[config.mk]
export PLATFORM = ihp-sg13g2
export DESIGN_NAME = vga_display_ctrl
export DESIGN_NICKNAME = d
export VERILOG_FILES = /design/src/rtl/vga_display_ctrl.sv
export SDC_FILE = /design/constraint.sdc
export NUM_CORES = 1
export LEC_CHECK = 0
export ABC_AREA = 1
export BUFFER_PORTS_ARGS = -buffer_cell sg13g2_buf_2
export CAP_MARGIN = 25
export CORE_MARGIN = 20
export CORE_UTILIZATION = 40
export DETAILED_ROUTE_END_ITERATION = 8
export PLACE_DENSITY = 0.64
export SLEW_MARGIN = 20
export SYNTH_ARGS = -nofsm -noshare
export SYNTH_HDL_FRONTEND = slang
export SYNTH_SLANG_ARGS = --single-unit
[constraint.sdc]
create_clock -name clk -period 1.45 [get_ports clk]
set_clock_uncertainty 0.15 [all_clocks]
set_input_delay 0.0725 -clock clk [delete_from_list [all_inputs] [get_ports clk]]
set_output_delay 0.0725 -clock clk [all_outputs]
set_load 0.02 [all_outputs]
[src/rtl/vga_display_ctrl.sv]
// Run-control and timing sequencer for the VGA frame counter.
// It divides clk into pixel ticks, drives the counter controls, registers sync/DE and schedules frame-boundary events.
module vga_display_ctrl #(
  parameter int H_SIZE    = 10,
  parameter int V_SIZE    = 10,
  parameter int PIX_DIV   = 2,
  parameter int H_DISPLAY = 640,
  parameter int H_FRONT   = 16,
  parameter int H_SYNC    = 96,
  parameter int V_DISPLAY = 480,
  parameter int V_FRONT   = 10,
  parameter int V_SYNC    = 2,
  parameter bit SYNC_POL  = 1'b0
) (
  input  logic              clk,
  input  logic              rst,
  input  logic              ctrl_start,
  input  logic              ctrl_stop,
  input  logic              buf_swap_req,
  input  logic [H_SIZE-1:0] fc_hcount,
  input  logic [V_SIZE-1:0] fc_vcount,
  input  logic              frame_end,
  input  logic              frame_display,
  output logic              fc_clear,
  output logic              fc_enable,
  output logic              vga_hsync,
  output logic              vga_vsync,
  output logic              vga_de,
  output logic              pix_valid,
  output logic              buf_sel,
  output logic              buf_swap_ack,
  output logic              running,
  output logic [15:0]       frame_cnt
);

  localparam int DIV_W = (PIX_DIV > 1) ? $clog2(PIX_DIV) : 1;
  localparam logic [DIV_W-1:0] DIV_LAST = DIV_W'(PIX_DIV - 1);

  // One extra bit keeps the sync window bounds from overflowing the count width.
  localparam logic [H_SIZE:0] H_SYNC_BEG = (H_SIZE + 1)'(H_DISPLAY + H_FRONT);
  localparam logic [H_SIZE:0] H_SYNC_END = (H_SIZE + 1)'(H_DISPLAY + H_FRONT + H_SYNC);
  localparam logic [V_SIZE:0] V_SYNC_BEG = (V_SIZE + 1)'(V_DISPLAY + V_FRONT);
  localparam logic [V_SIZE:0] V_SYNC_END = (V_SIZE + 1)'(V_DISPLAY + V_FRONT + V_SYNC);

  typedef enum logic [1:0] {
    IDLE  = 2'd0,
    RUN   = 2'd1,
    DRAIN = 2'd2
  } state_t;

  state_t           state;
  state_t           state_next;
  logic [DIV_W-1:0] div_cnt;
  logic             pix_tick;
  logic             boundary;
  logic             swap_pend;
  logic             swap_now;
  logic             h_active;
  logic             v_active;

  assign pix_tick  = (state != IDLE) && (div_cnt == DIV_LAST);
  assign boundary  = pix_tick && frame_end;
  assign running   = (state != IDLE);
  assign fc_clear  = (state == IDLE);
  assign fc_enable = pix_tick;

  assign h_active = ({1'b0, fc_hcount} >= H_SYNC_BEG) && ({1'b0, fc_hcount} < H_SYNC_END);
  assign v_active = ({1'b0, fc_vcount} >= V_SYNC_BEG) && ({1'b0, fc_vcount} < V_SYNC_END);

  always_ff @(posedge clk) begin
    if (rst) begin
      state <= IDLE;
    end else begin
      state <= state_next;
    end
  end

  // A start while draining cancels the pending stop, even on the boundary tick itself.
  always_comb begin
    state_next = state;
    case (state)
      IDLE: begin
        if (ctrl_start) begin
          state_next = RUN;
        end
      end
      RUN: begin
        if (ctrl_stop) begin
          state_next = DRAIN;
        end
      end
      DRAIN: begin
        if (ctrl_start) begin
          state_next = RUN;
        end else if (boundary) begin
          state_next = IDLE;
        end
      end
      default: begin
        state_next = IDLE;
      end
    endcase
  end

  always_ff @(posedge clk) begin
    if (rst) begin
      div_cnt <= '0;
    end else if ((state == IDLE) || pix_tick) begin
      div_cnt <= '0;
    end else begin
      div_cnt <= div_cnt + 1'b1;
    end
  end

  always_ff @(posedge clk) begin
    if (rst) begin
      vga_hsync <= ~SYNC_POL;
      vga_vsync <= ~SYNC_POL;
      vga_de    <= 1'b0;
      pix_valid <= 1'b0;
    end else begin
      vga_hsync <= (running && h_active) ? SYNC_POL : ~SYNC_POL;
      vga_vsync <= (running && v_active) ? SYNC_POL : ~SYNC_POL;
      vga_de    <= frame_display && running;
      pix_valid <= fc_enable;
    end
  end

  // While idle nothing is being scanned out, so a swap is safe immediately.
  always_comb begin
    swap_now = 1'b0;
    if (state == IDLE) begin
      swap_now = swap_pend || buf_swap_req;
    end else if (boundary) begin
      swap_now = swap_pend || buf_swap_req;
    end
  end

  always_ff @(posedge clk) begin
    if (rst) begin
      swap_pend    <= 1'b0;
      buf_sel      <= 1'b0;
      buf_swap_ack <= 1'b0;
    end else begin
      buf_swap_ack <= swap_now;
      if (swap_now) begin
        swap_pend <= 1'b0;
        buf_sel   <= ~buf_sel;
      end else if (buf_swap_req) begin
        swap_pend <= 1'b1;
      end
    end
  end

  always_ff @(posedge clk) begin
    if (rst) begin
      frame_cnt <= 16'd0;
    end else if (boundary) begin
      frame_cnt <= frame_cnt + 16'd1;
    end
  end

endmodule
==> flow_summary.json, run 1 <==
{
  "worst_pin_slew_ps": 180,
  "taps": 0,
  "maxSlewHeadroom": 0.928,
  "netlist_top_cells_count": "29 x inv_1, 29 x nor2_1, 26 x dfrbpq_1",
  "cp_common_cell": "nor3_2",
  "grt.total_usage": 0.0528,
  "routed_wl_microns": 5060,
  "grt_max_degree": 9,
  "yosys-top-cells-area": "dfrbpq_1 56%, nor2_1 9.2%, nor3_1 8.3%, inv_1 6.9%, nor3_2 3.6%",
  "worstSetupEndpointType": "flip-flop",
  "route.metal3.wl_microns": 2120,
  "clk_path_buf_depth": 2,
  "finalHoldViolations": 0,
  "finalCritPeriodShare": 1.02,
  "synth_seq_cells": 26,
  "synth_area_sq_um": 2280,
  "drt_pre_antenna_iters": 4,
  "synth_top_area_cell": "dfrbpq_1",
  "io_buffers": 46,
  "antenna_found_initial": 0,
  "grt_pass1_vias": 1210,
  "ant_nets": 0,
  "root_buffer": "buf_4",
  "vias": 1230,
  "fin_nets": 285,
  "area_delta_synth_final_pct": 46.7,
  "ctsHtreeMaxLevel": 2,
  "synth.distinct_cells": 19,
  "worst_slack_ps": -34.9,
  "ys_warn_count": 1,
  "viasPerCell": 4.77,
  "critPathMaxStageDelay_ps": 210,
  "max_freq_mhz": 673,
  "pin_count": 52,
  "crit_family": "simple AND/OR/NAND/NOR gates",
  "drive_gt1_frac": 0.287,
  "power_mw": 1.42,
  "slowest_stage": "dfrbpq_2",
  "crit_arrival_ps": 1400,
  "clk_pin_slew_worst_paths_ps": 50,
  "synth_top_area_share": 0.558,
  "core-area_sq_um": 5410,
  "synth_flop_cell": "dfrbpq_1",
  "wire_per_inst_microns": 19.6,
  "clkSinkCount": 26,
  "synth.avg_cell_area_sq_um": 15.1,
  "leakagePower_nw": 147,
  "dieArea_sq_um": 13300,
  "status": "finished, violations left",
  "violations": "negative setup slack",
  "cp_max_fo": 4,
  "num_rows": 19,
  "syn_inst": 151,
  "overflow": 0,
  "wl_metal2_microns": 2840,
  "grt_pass1_wl_microns": 7830,
  "path_cells": "nand2_2 -> nor3_2 -> nand4_1 -> nor3_1 -> nand4_1 -> buf_2 -> nor3_2 -> buf_1 -> nor2_2 -> nor3_2",
  "post-route-drc-count": 0,
  "cp_data_required_time_ps": 1370,
  "power.density_nw_per_um2": 423,
  "slew_viol_final": 0,
  "die_x_microns": 116,
  "fillers": 293,
  "die_height_microns": 116,
  "setup_viol": 2,
  "setup.worst_path.start_class": "flip-flop",
  "hp-class": "primary input to flip-flop",
  "n_antenna_cell": 0,
  "crit_type": "flip-flop to flip-flop",
  "dp.final_hpwl_microns": 3830,
  "min_period_ps": 1480,
  "drv_fanout": 0,
  "cts_buffers": 5,
  "dr_wl_metal4_microns": 94,
  "gp_congestion": 0.558,
  "final_core_util": 0.619,
  "rsz0062_at_grt": "true",
  "cts_tree": "done",
  "preCtsSetupSlack_ps": -26.1,
  "insertion_delay_ps": 190,
  "seq_area_frac_synth": 0.558,
  "initial_core_util": 0.422,
  "cp_num_buf_inv": 2,
  "max_cap_viol_count": 0,
  "drtIter0Drc": 55,
  "ir_worst_vdd_mv": 2.08
}
per-layer routing:
metal   vias up  global-route usage  share of wire
Metal1      685                   -              -
Metal5        -                   0              0
Metal4        0                   0          0.019
Metal2      527               0.140           0.56
Metal3       18              0.0793           0.42
sequential cells by signal (all words and copies together), names as in the netlist:
register and flops:
vga_hsync 1, div_cnt 1, state 2, frame_cnt 16
buf_sel 1, pix_valid 1, vga_vsync 1, buf_swap_ack 1
vga_de 1, swap_pend 1
per-stage QoR:
step / setup TNS [ps] / hold slack (ps) / area, sq um / std cells
after floorplan: 0 / 12.6 / 2460 / 176
after global placement: 0 / 79.4 / 2900 / 225
after detailed placement: -26.1 / 79.5 / 2900 / 225
after CTS: 0 / 66.0 / 3270 / 251
after global routing: -537 / 90.7 / 3350 / 258
final: -65.1 / 75.8 / 3350 / 258
logic make-up after synthesis:
kind of cell / Yosys count / synth area share
AOI/OAI and AO/OA: 7 / 0.0286
buffers and inverters: 32 / 0.0787
DFF: 26 / 0.558
other: 1 / 0.00318
and+or+nand+nor: 85 / 0.331
timing repair:
item | CTS | global route
hold buffers | 15 | 0
gates cloned | 0 | 0
endpoints found under the setup margin | 2 | 7
resized for setup | 2 | 7
setup buffers | 4 | 7
endpoints found under the hold margin | 7 | 0
pin swaps | 2 | 9
cells in the final DEF (no fill, tap or decap):
cell type	netlist	layout
nand2b_1	1	1
a21oi_1	6	6
nor2_1	29	27
nor2b_2	1	1
dfrbpq_1	26	23
buf_1	2	14
buf_2	0	48
inv_2	1	2
dlygate4sd3_1	0	15
buf_4	0	5
nand3_1	4	4
nor4_2	0	1
dfrbpq_2	0	3
nand2_1	11	11
nor3_1	21	20
inv_1	29	30
tiehi	1	26
nor2_2	2	4
nand2_2	4	4
nand4_1	3	3
nor3_2	5	6
nor2b_1	3	3
a22oi_1	1	1
area by class of cell:
type                       count  area [sq um]  share of cell area
timing repair buffer          77           782               0.234
clock buffer                   5          72.6              0.0217
inverter                      30           167              0.0499
clock inverter                 2          10.9             0.00325
sequential                    26          1280               0.382
multi-input combinational     92           847               0.253
tie                           26           189              0.0564
worst register-to-register path, stage delays in order (launching register included):
cell and delay [ps]:
dfrbpq_2 210, nand2_2 60, nor3_2 100, nand4_1 110
nor3_1 130, nand4_1 110, buf_2 120, nor3_2 140
buf_1 120, nor2_2 40, nor3_2 70
power by group:
| group | internal (mW) | switching, mW |
|---|---|---|
| clock network | 0.132 | 0.154 |
| registers | 0.992 | 0.0110 |
| logic | 0.0627 | 0.0656 |
| total | 1.19 | 0.230 |
path summary, 6_finish.rpt:
kind | from | to | slack, ps | cells past startpoint
hold reg to reg | div_cnt$_SDFF_PP0_ | div_cnt$_SDFF_PP0_ | 120 | 1
setup / recovery | frame_cnt[1]$_SDFFE_PP0P_ | frame_cnt[13]$_SDFFE_PP0P_ | -30 | 10
hold / removal | ctrl_stop | state[1]$_SDFFE_PP0P_ | 80 | 6
setup reg to reg | frame_cnt[1]$_SDFFE_PP0P_ | frame_cnt[13]$_SDFFE_PP0P_ | -30 | 10
(Power assumes the default switching activity.)
==> inputs of run 2 (changes only) <==
--- a/config.mk
+++ b/config.mk
@@ -13,4 +13,5 @@
 export DETAILED_ROUTE_END_ITERATION = 8
 export PLACE_DENSITY = 0.64
+export RECOVER_POWER = 25
 export SLEW_MARGIN = 20
 export SYNTH_ARGS = -nofsm -noshare
==> constraint.sdc (replaced) <==
create_clock -name clk -period 1.45 [get_ports clk]
set_clock_uncertainty 0.15 [all_clocks]
set_input_delay 0.3625 -clock clk [delete_from_list [all_inputs] [get_ports clk]]
set_output_delay 0.3625 -clock clk [all_outputs]
set_load 0.02 [all_outputs]
==> run 2 against run 1 <==
  * The run still ends with negative setup slack unresolved
  * Final cell count is 3.9% lower
  * Flip-flop and latch count did not move
  * Wire length decreased by 6.0%
  * Die area is the same
  * First-iteration DRC count down 15%
==> flow_summary.json, run 2 (synthesis results as in run 1) <==
{
  "area_delta_synth_final_pct": 37.8,
  "power_mw": 1.39,
  "dp.cells": 236,
  "drt_pre_antenna_iters": 4,
  "clk_path_buf_depth": 2,
  "ctsHtreeMaxLevel": 2,
  "worst_slack_ps": -24.5,
  "finalCritPeriodShare": 1.02,
  "largest_reg_flops": 16,
  "grt_use_metal2": 0.128,
  "wire_per_inst_microns": 19.2,
  "top_usage_layer": "Metal2",
  "cp_data_required_time_ps": 1370,
  "antenna_found_initial": 0,
  "critPathMaxStageDelay_ps": 210,
  "max_freq_mhz": 678,
  "drv_fanout": 0,
  "grt.total_usage": 0.0501,
  "critical_path_depth": 10,
  "drive_gt1_frac": 0.286,
  "gp_congestion": 0.557,
  "maxSlewHeadroom": 0.930,
  "setup_viol": 2,
  "num_rows": 19,
  "overflow": 0,
  "cp_common_cell": "nor3_2",
  "die_height_microns": 116,
  "violations": "negative setup slack",
  "core-area_sq_um": 5410,
  "initial_core_util": 0.422,
  "path_cells": "nand2_2 -> nor3_2 -> nand4_1 -> nor3_1 -> nand4_1 -> buf_2 -> nor3_2 -> buf_1 -> nor2_2 -> nor3_2",
  "whs_ps": 120,
  "power.density_nw_per_um2": 441,
  "route.metal3.wl_microns": 2110,
  "insertion_delay_ps": 190,
  "dp.final_hpwl_microns": 3880,
  "reg_top3": "frame_cnt x16, state x2",
  "cts_tree": "done",
  "setup_tns_ps": -33.9,
  "wl_metal2_microns": 2610,
  "grt_use_metal3": 0.0785,
  "ant_nets": 0,
  "hp-class": "flip-flop to flip-flop",
  "clkSinkCount": 26,
  "min_period_ps": 1470,
  "fin_cells": 248,
  "setup.worst_path.start_class": "flip-flop",
  "min_path_cells": 1,
  "mostFrequentLayoutCells": "43 x buf_2, 31 x inv_1, 27 x nor2_1, 26 x tiehi, 24 x buf_1",
  "worstSetupEndpointType": "flip-flop",
  "cts_buffers": 5,
  "finalHoldViolations": 0,
  "slew_viol_final": 0,
  "grt_use_metal4": 0,
  "viasPerCell": 4.81,
  "taps": 0,
  "final_common_cell": "buf_2",
  "cp_max_fo": 4,
  "crit_arrival_ps": 1390,
  "io_buffers": 46,
  "vias": 1193,
  "grt_pass1_wl_microns": 7430,
  "status": "finished, violations left",
  "clk_pin_slew_worst_paths_ps": 50,
  "cp_num_buf_inv": 2,
  "post-route-drc-count": 0,
  "crit_type": "flip-flop to flip-flop",
  "leakagePower_nw": 148,
  "pin_count": 52,
  "ir_worst_vdd_mv": 2.61,
  "dr_wl_metal4_microns": 23,
  "fin_nets": 275,
  "drtIter0Drc": 47,
  "slowest_stage": "dfrbpq_2",
  "grt_max_degree": 9,
  "worst_pin_slew_ps": 176,
  "max_cap_viol_count": 0,
  "top_register": "frame_cnt",
  "die_x_microns": 116,
  "reg2regPathDepth": 10,
  "routed_wl_microns": 4750,
  "preCtsSetupSlack_ps": -85.3,
  "grt_pass1_vias": 1200,
  "n_antenna_cell": 0,
  "dieArea_sq_um": 13300,
  "root_buffer": "buf_4",
  "holdBufCountCts": 0,
  "crit_family": "simple AND/OR/NAND/NOR gates",
  "rsz0062_at_grt": "true"
}
[run 2: what timing repair did]
action,in CTS,in global routing
setup endpoints to repair,0,6
resized for setup,0,13
setup buffers,0,5
[run 2: metal layers]
| metal | vias up | part of all wire |
|---|---|---|
| Metal2 | 523 | 0.55 |
| Metal3 | 4 | 0.45 |
| Metal1 | 666 | - |
| Metal5 | - | 0 |
| Metal4 | 0 | 0.0048 |
[run 2: area by class of cell]
type                       instances  area (sq um)
tie                               26           189
timing repair buffer              67           564
fill                             332          2270
clock buffer                       5          72.6
clock inverter                     2          10.9
sequential                        26          1280
inverter                          30           165
multi-input combinational         92           862
[run 2: path summary, 6_finish.rpt]
kind	start	to	slack (ps)
worst max-delay path	frame_cnt[0]$_SDFFE_PP0P_	frame_cnt[13]$_SDFFE_PP0P_	-20
worst min-delay path	div_cnt$_SDFF_PP0_	div_cnt$_SDFF_PP0_	120
worst max register to register	frame_cnt[0]$_SDFFE_PP0P_	frame_cnt[13]$_SDFFE_PP0P_	-20
worst min register to register	div_cnt$_SDFF_PP0_	div_cnt$_SDFF_PP0_	120
[run 2: power breakdown]
part           total (mW)  switching (mW)  internal [mW]
registers            1.00          0.0100          0.992
logic               0.106          0.0640         0.0415
clock network       0.280           0.149          0.132
total                1.39           0.223           1.17
[run 2: metrics by stage]
stage | utilization | instance area (sq um)
6_report | 0.581 | 3140
3_3_place_gp | 0.551 | 2980
5_1_grt | 0.581 | 3140
4_1_cts | 0.567 | 3070
2_1_floorplan | - | 2460
3_5_place_dp | 0.551 | 2980
==> inputs of run 3 (changes only) <==
- PLACE_DENSITY: 0.64 -> default
- PLACE_DENSITY_LB_ADDON: default -> 0.3
- SETUP_SLACK_MARGIN: default -> 0.2
==> run 3 against run 2 <==
  * The run still ends with negative setup slack unresolved
  * Wire length grew 11%
  * Non-clock buffer count grew 25
  * Maximum frequency grew 0.50%
  * Via count grew 3.8%
  * Critical path depth grew 3
  * Critical path type unchanged
  * Power grew 3.4%
  * Core utilization grew 7.4 points
==> flow_summary.json, run 3 (synthesis results as in run 1) <==
{
  "setup_viol": 3,
  "crit_arrival_ps": 1410,
  "gp_congestion": 0.580,
  "slowest_stage": "dfrbpq_2",
  "min_path_cells": 1,
  "fin_nets": 300,
  "reg2regPathDepth": 13,
  "antenna_found_initial": 0,
  "final_core_util": 0.655,
  "taps": 0,
  "reg_top3": "frame_cnt x16, state x2",
  "fillers": 296,
  "hp-class": "flip-flop to flip-flop",
  "top_register": "frame_cnt",
  "min_period_ps": 1470,
  "grt_pass1_vias": 1278,
  "max_cap_viol_count": 0,
  "grt_pass1_wl_microns": 8140,
  "cts_tree": "done",
  "num_rows": 19,
  "finalHoldViolations": 0,
  "maxSlewHeadroom": 0.908,
  "holdBufCountCts": 0,
  "power.density_nw_per_um2": 405,
  "crit_end": "frame_cnt[14]$_SDFFE_PP0P_",
  "placed_area_sq_um": 2990,
  "initial_core_util": 0.422,
  "core-area_sq_um": 5410,
  "crit_family": "simple AND/OR/NAND/NOR gates",
  "critical_path_depth": 13,
  "max_freq_mhz": 682,
  "worst_slack_ps": -17.2,
  "startpoint": "frame_cnt[2]$_SDFFE_PP0P_",
  "cp_num_buf_inv": 2,
  "r2r-end": "frame_cnt[14]$_SDFFE_PP0P_",
  "cts_buffers": 5,
  "io_buffers": 46,
  "rsz0062_at_grt": "true",
  "clk_pin_slew_worst_paths_ps": 50,
  "vias": 1238,
  "ant_nets": 0,
  "root_buffer": "buf_4",
  "finalCritPeriodShare": 1.01,
  "crit_type": "flip-flop to flip-flop",
  "whs_ps": 114,
  "dp.final_hpwl_microns": 3780,
  "drtIter0Drc": 48,
  "wire_per_inst_microns": 19.3,
  "reg2reg_slack_ps": -20,
  "drt_pre_antenna_iters": 4,
  "n_antenna_cell": 0,
  "ctsHtreeMaxLevel": 2,
  "dieArea_sq_um": 13300,
  "critPathMaxStageDelay_ps": 200,
  "violations": "negative setup slack",
  "worst_pin_slew_ps": 231,
  "drive_gt1_frac": 0.354,
  "slew_viol_final": 0,
  "path_cells": "buf_2 -> buf_8 -> nand3_1 -> nor3_2 -> nand2_2 -> nor2b_2 -> nand2_2 -> nor2_2 -> nand2_2 -> nor3_2 -> nand4_1 -> nand2_1 -> nor2_1",
  "cp_common_cell": "nand2_2",
  "finalInstanceArea_sq_um": 3550,
  "final_common_cell": "buf_2",
  "rr_startpoint": "frame_cnt[2]$_SDFFE_PP0P_",
  "pin_count": 52,
  "die_x_microns": 116,
  "largest_reg_flops": 16,
  "status": "finished, violations left",
  "drv_fanout": 0,
  "grt.total_usage": 0.0542,
  "area_delta_synth_final_pct": 55.3,
  "viasPerCell": 4.52,
  "worstSetupEndpointType": "flip-flop",
  "setup.worst_path.start_class": "flip-flop",
  "post-route-drc-count": 0,
  "clk_path_buf_depth": 2,
  "die_height_microns": 116,
  "mostFrequentLayoutCells": "47 x buf_2, 40 x buf_1, 26 x tiehi, 25 x nor2_1, 25 x inv_1",
  "power_mw": 1.43,
  "routed_wl_microns": 5290,
  "overflow": 0,
  "cp_data_required_time_ps": 1390,
  "grt_max_degree": 9,
  "ir_worst_vdd_mv": 4.73,
  "leakagePower_nw": 133,
  "insertion_delay_ps": 200,
  "cp_max_fo": 3,
  "dp.cells": 234,
  "fin_cells": 274,
  "clkSinkCount": 26
}
[run 3: report_power, final]
group / switching [mW] / internal, mW
Sequential: 0.00929 / 0.993
Combinational: 0.0735 / 0.0623
Clock: 0.157 / 0.139
Total: 0.240 / 1.19
[run 3: worst min path at each step]
stage	from	end
floorplan	div_cnt$_SDFF_PP0_	div_cnt$_SDFF_PP0_
global placement	div_cnt$_SDFF_PP0_	div_cnt$_SDFF_PP0_
detailed placement	div_cnt$_SDFF_PP0_	div_cnt$_SDFF_PP0_
CTS	div_cnt$_SDFF_PP0_	div_cnt$_SDFF_PP0_
global route	div_cnt$_SDFF_PP0_	div_cnt$_SDFF_PP0_
finish	div_cnt$_SDFF_PP0_	div_cnt$_SDFF_PP0_
[run 3: what timing repair did]
item                                    CTS  global route
gates resized for setup                  26            14
endpoints found under the setup margin   11            17
setup buffers                            23             9
pin swaps                                18             6
[run 3: area by class of cell]
class,instances,area (sq um),area share
clock buffer,6,79.8,0.0225
clock inverter,2,10.9,0.00307
inverter,30,201,0.0568
multi-input combinational,92,905,0.255
sequential,26,1290,0.363
tie,26,189,0.0532
timing repair buffer,92,873,0.246
[run 3: routing by layer]
metal | global-route usage | up-vias | wire length, microns
Metal1 | - | 717 | -
Metal2 | 0.137 | 501 | 2920
Metal3 | 0.0864 | 20 | 2270
Metal4 | 0 | 0 | 100
Metal5 | 0 | - | 0
[run 3: worst reg2reg max path, stage delays in order, from the launching register on]
cell	delay, ps
dfrbpq_2	200
buf_2	90
buf_8	70
nand3_1	110
nor3_2	100
nand2_2	70
nor2b_2	70
nand2_2	60
nor2_2	70
nand2_2	60
nor3_2	120
nand4_1	110
nand2_1	50
nor2_1	30
[run 3: per-stage QoR]
step / worst slack (ps) / setup TNS (ps)
after floorplan: 43.9 / 0
after global placement: -121 / -593
after detailed placement: -166 / -900
after CTS: -3.20 / -3.20
after global routing: -135 / -1020
final: -17.2 / -33.5
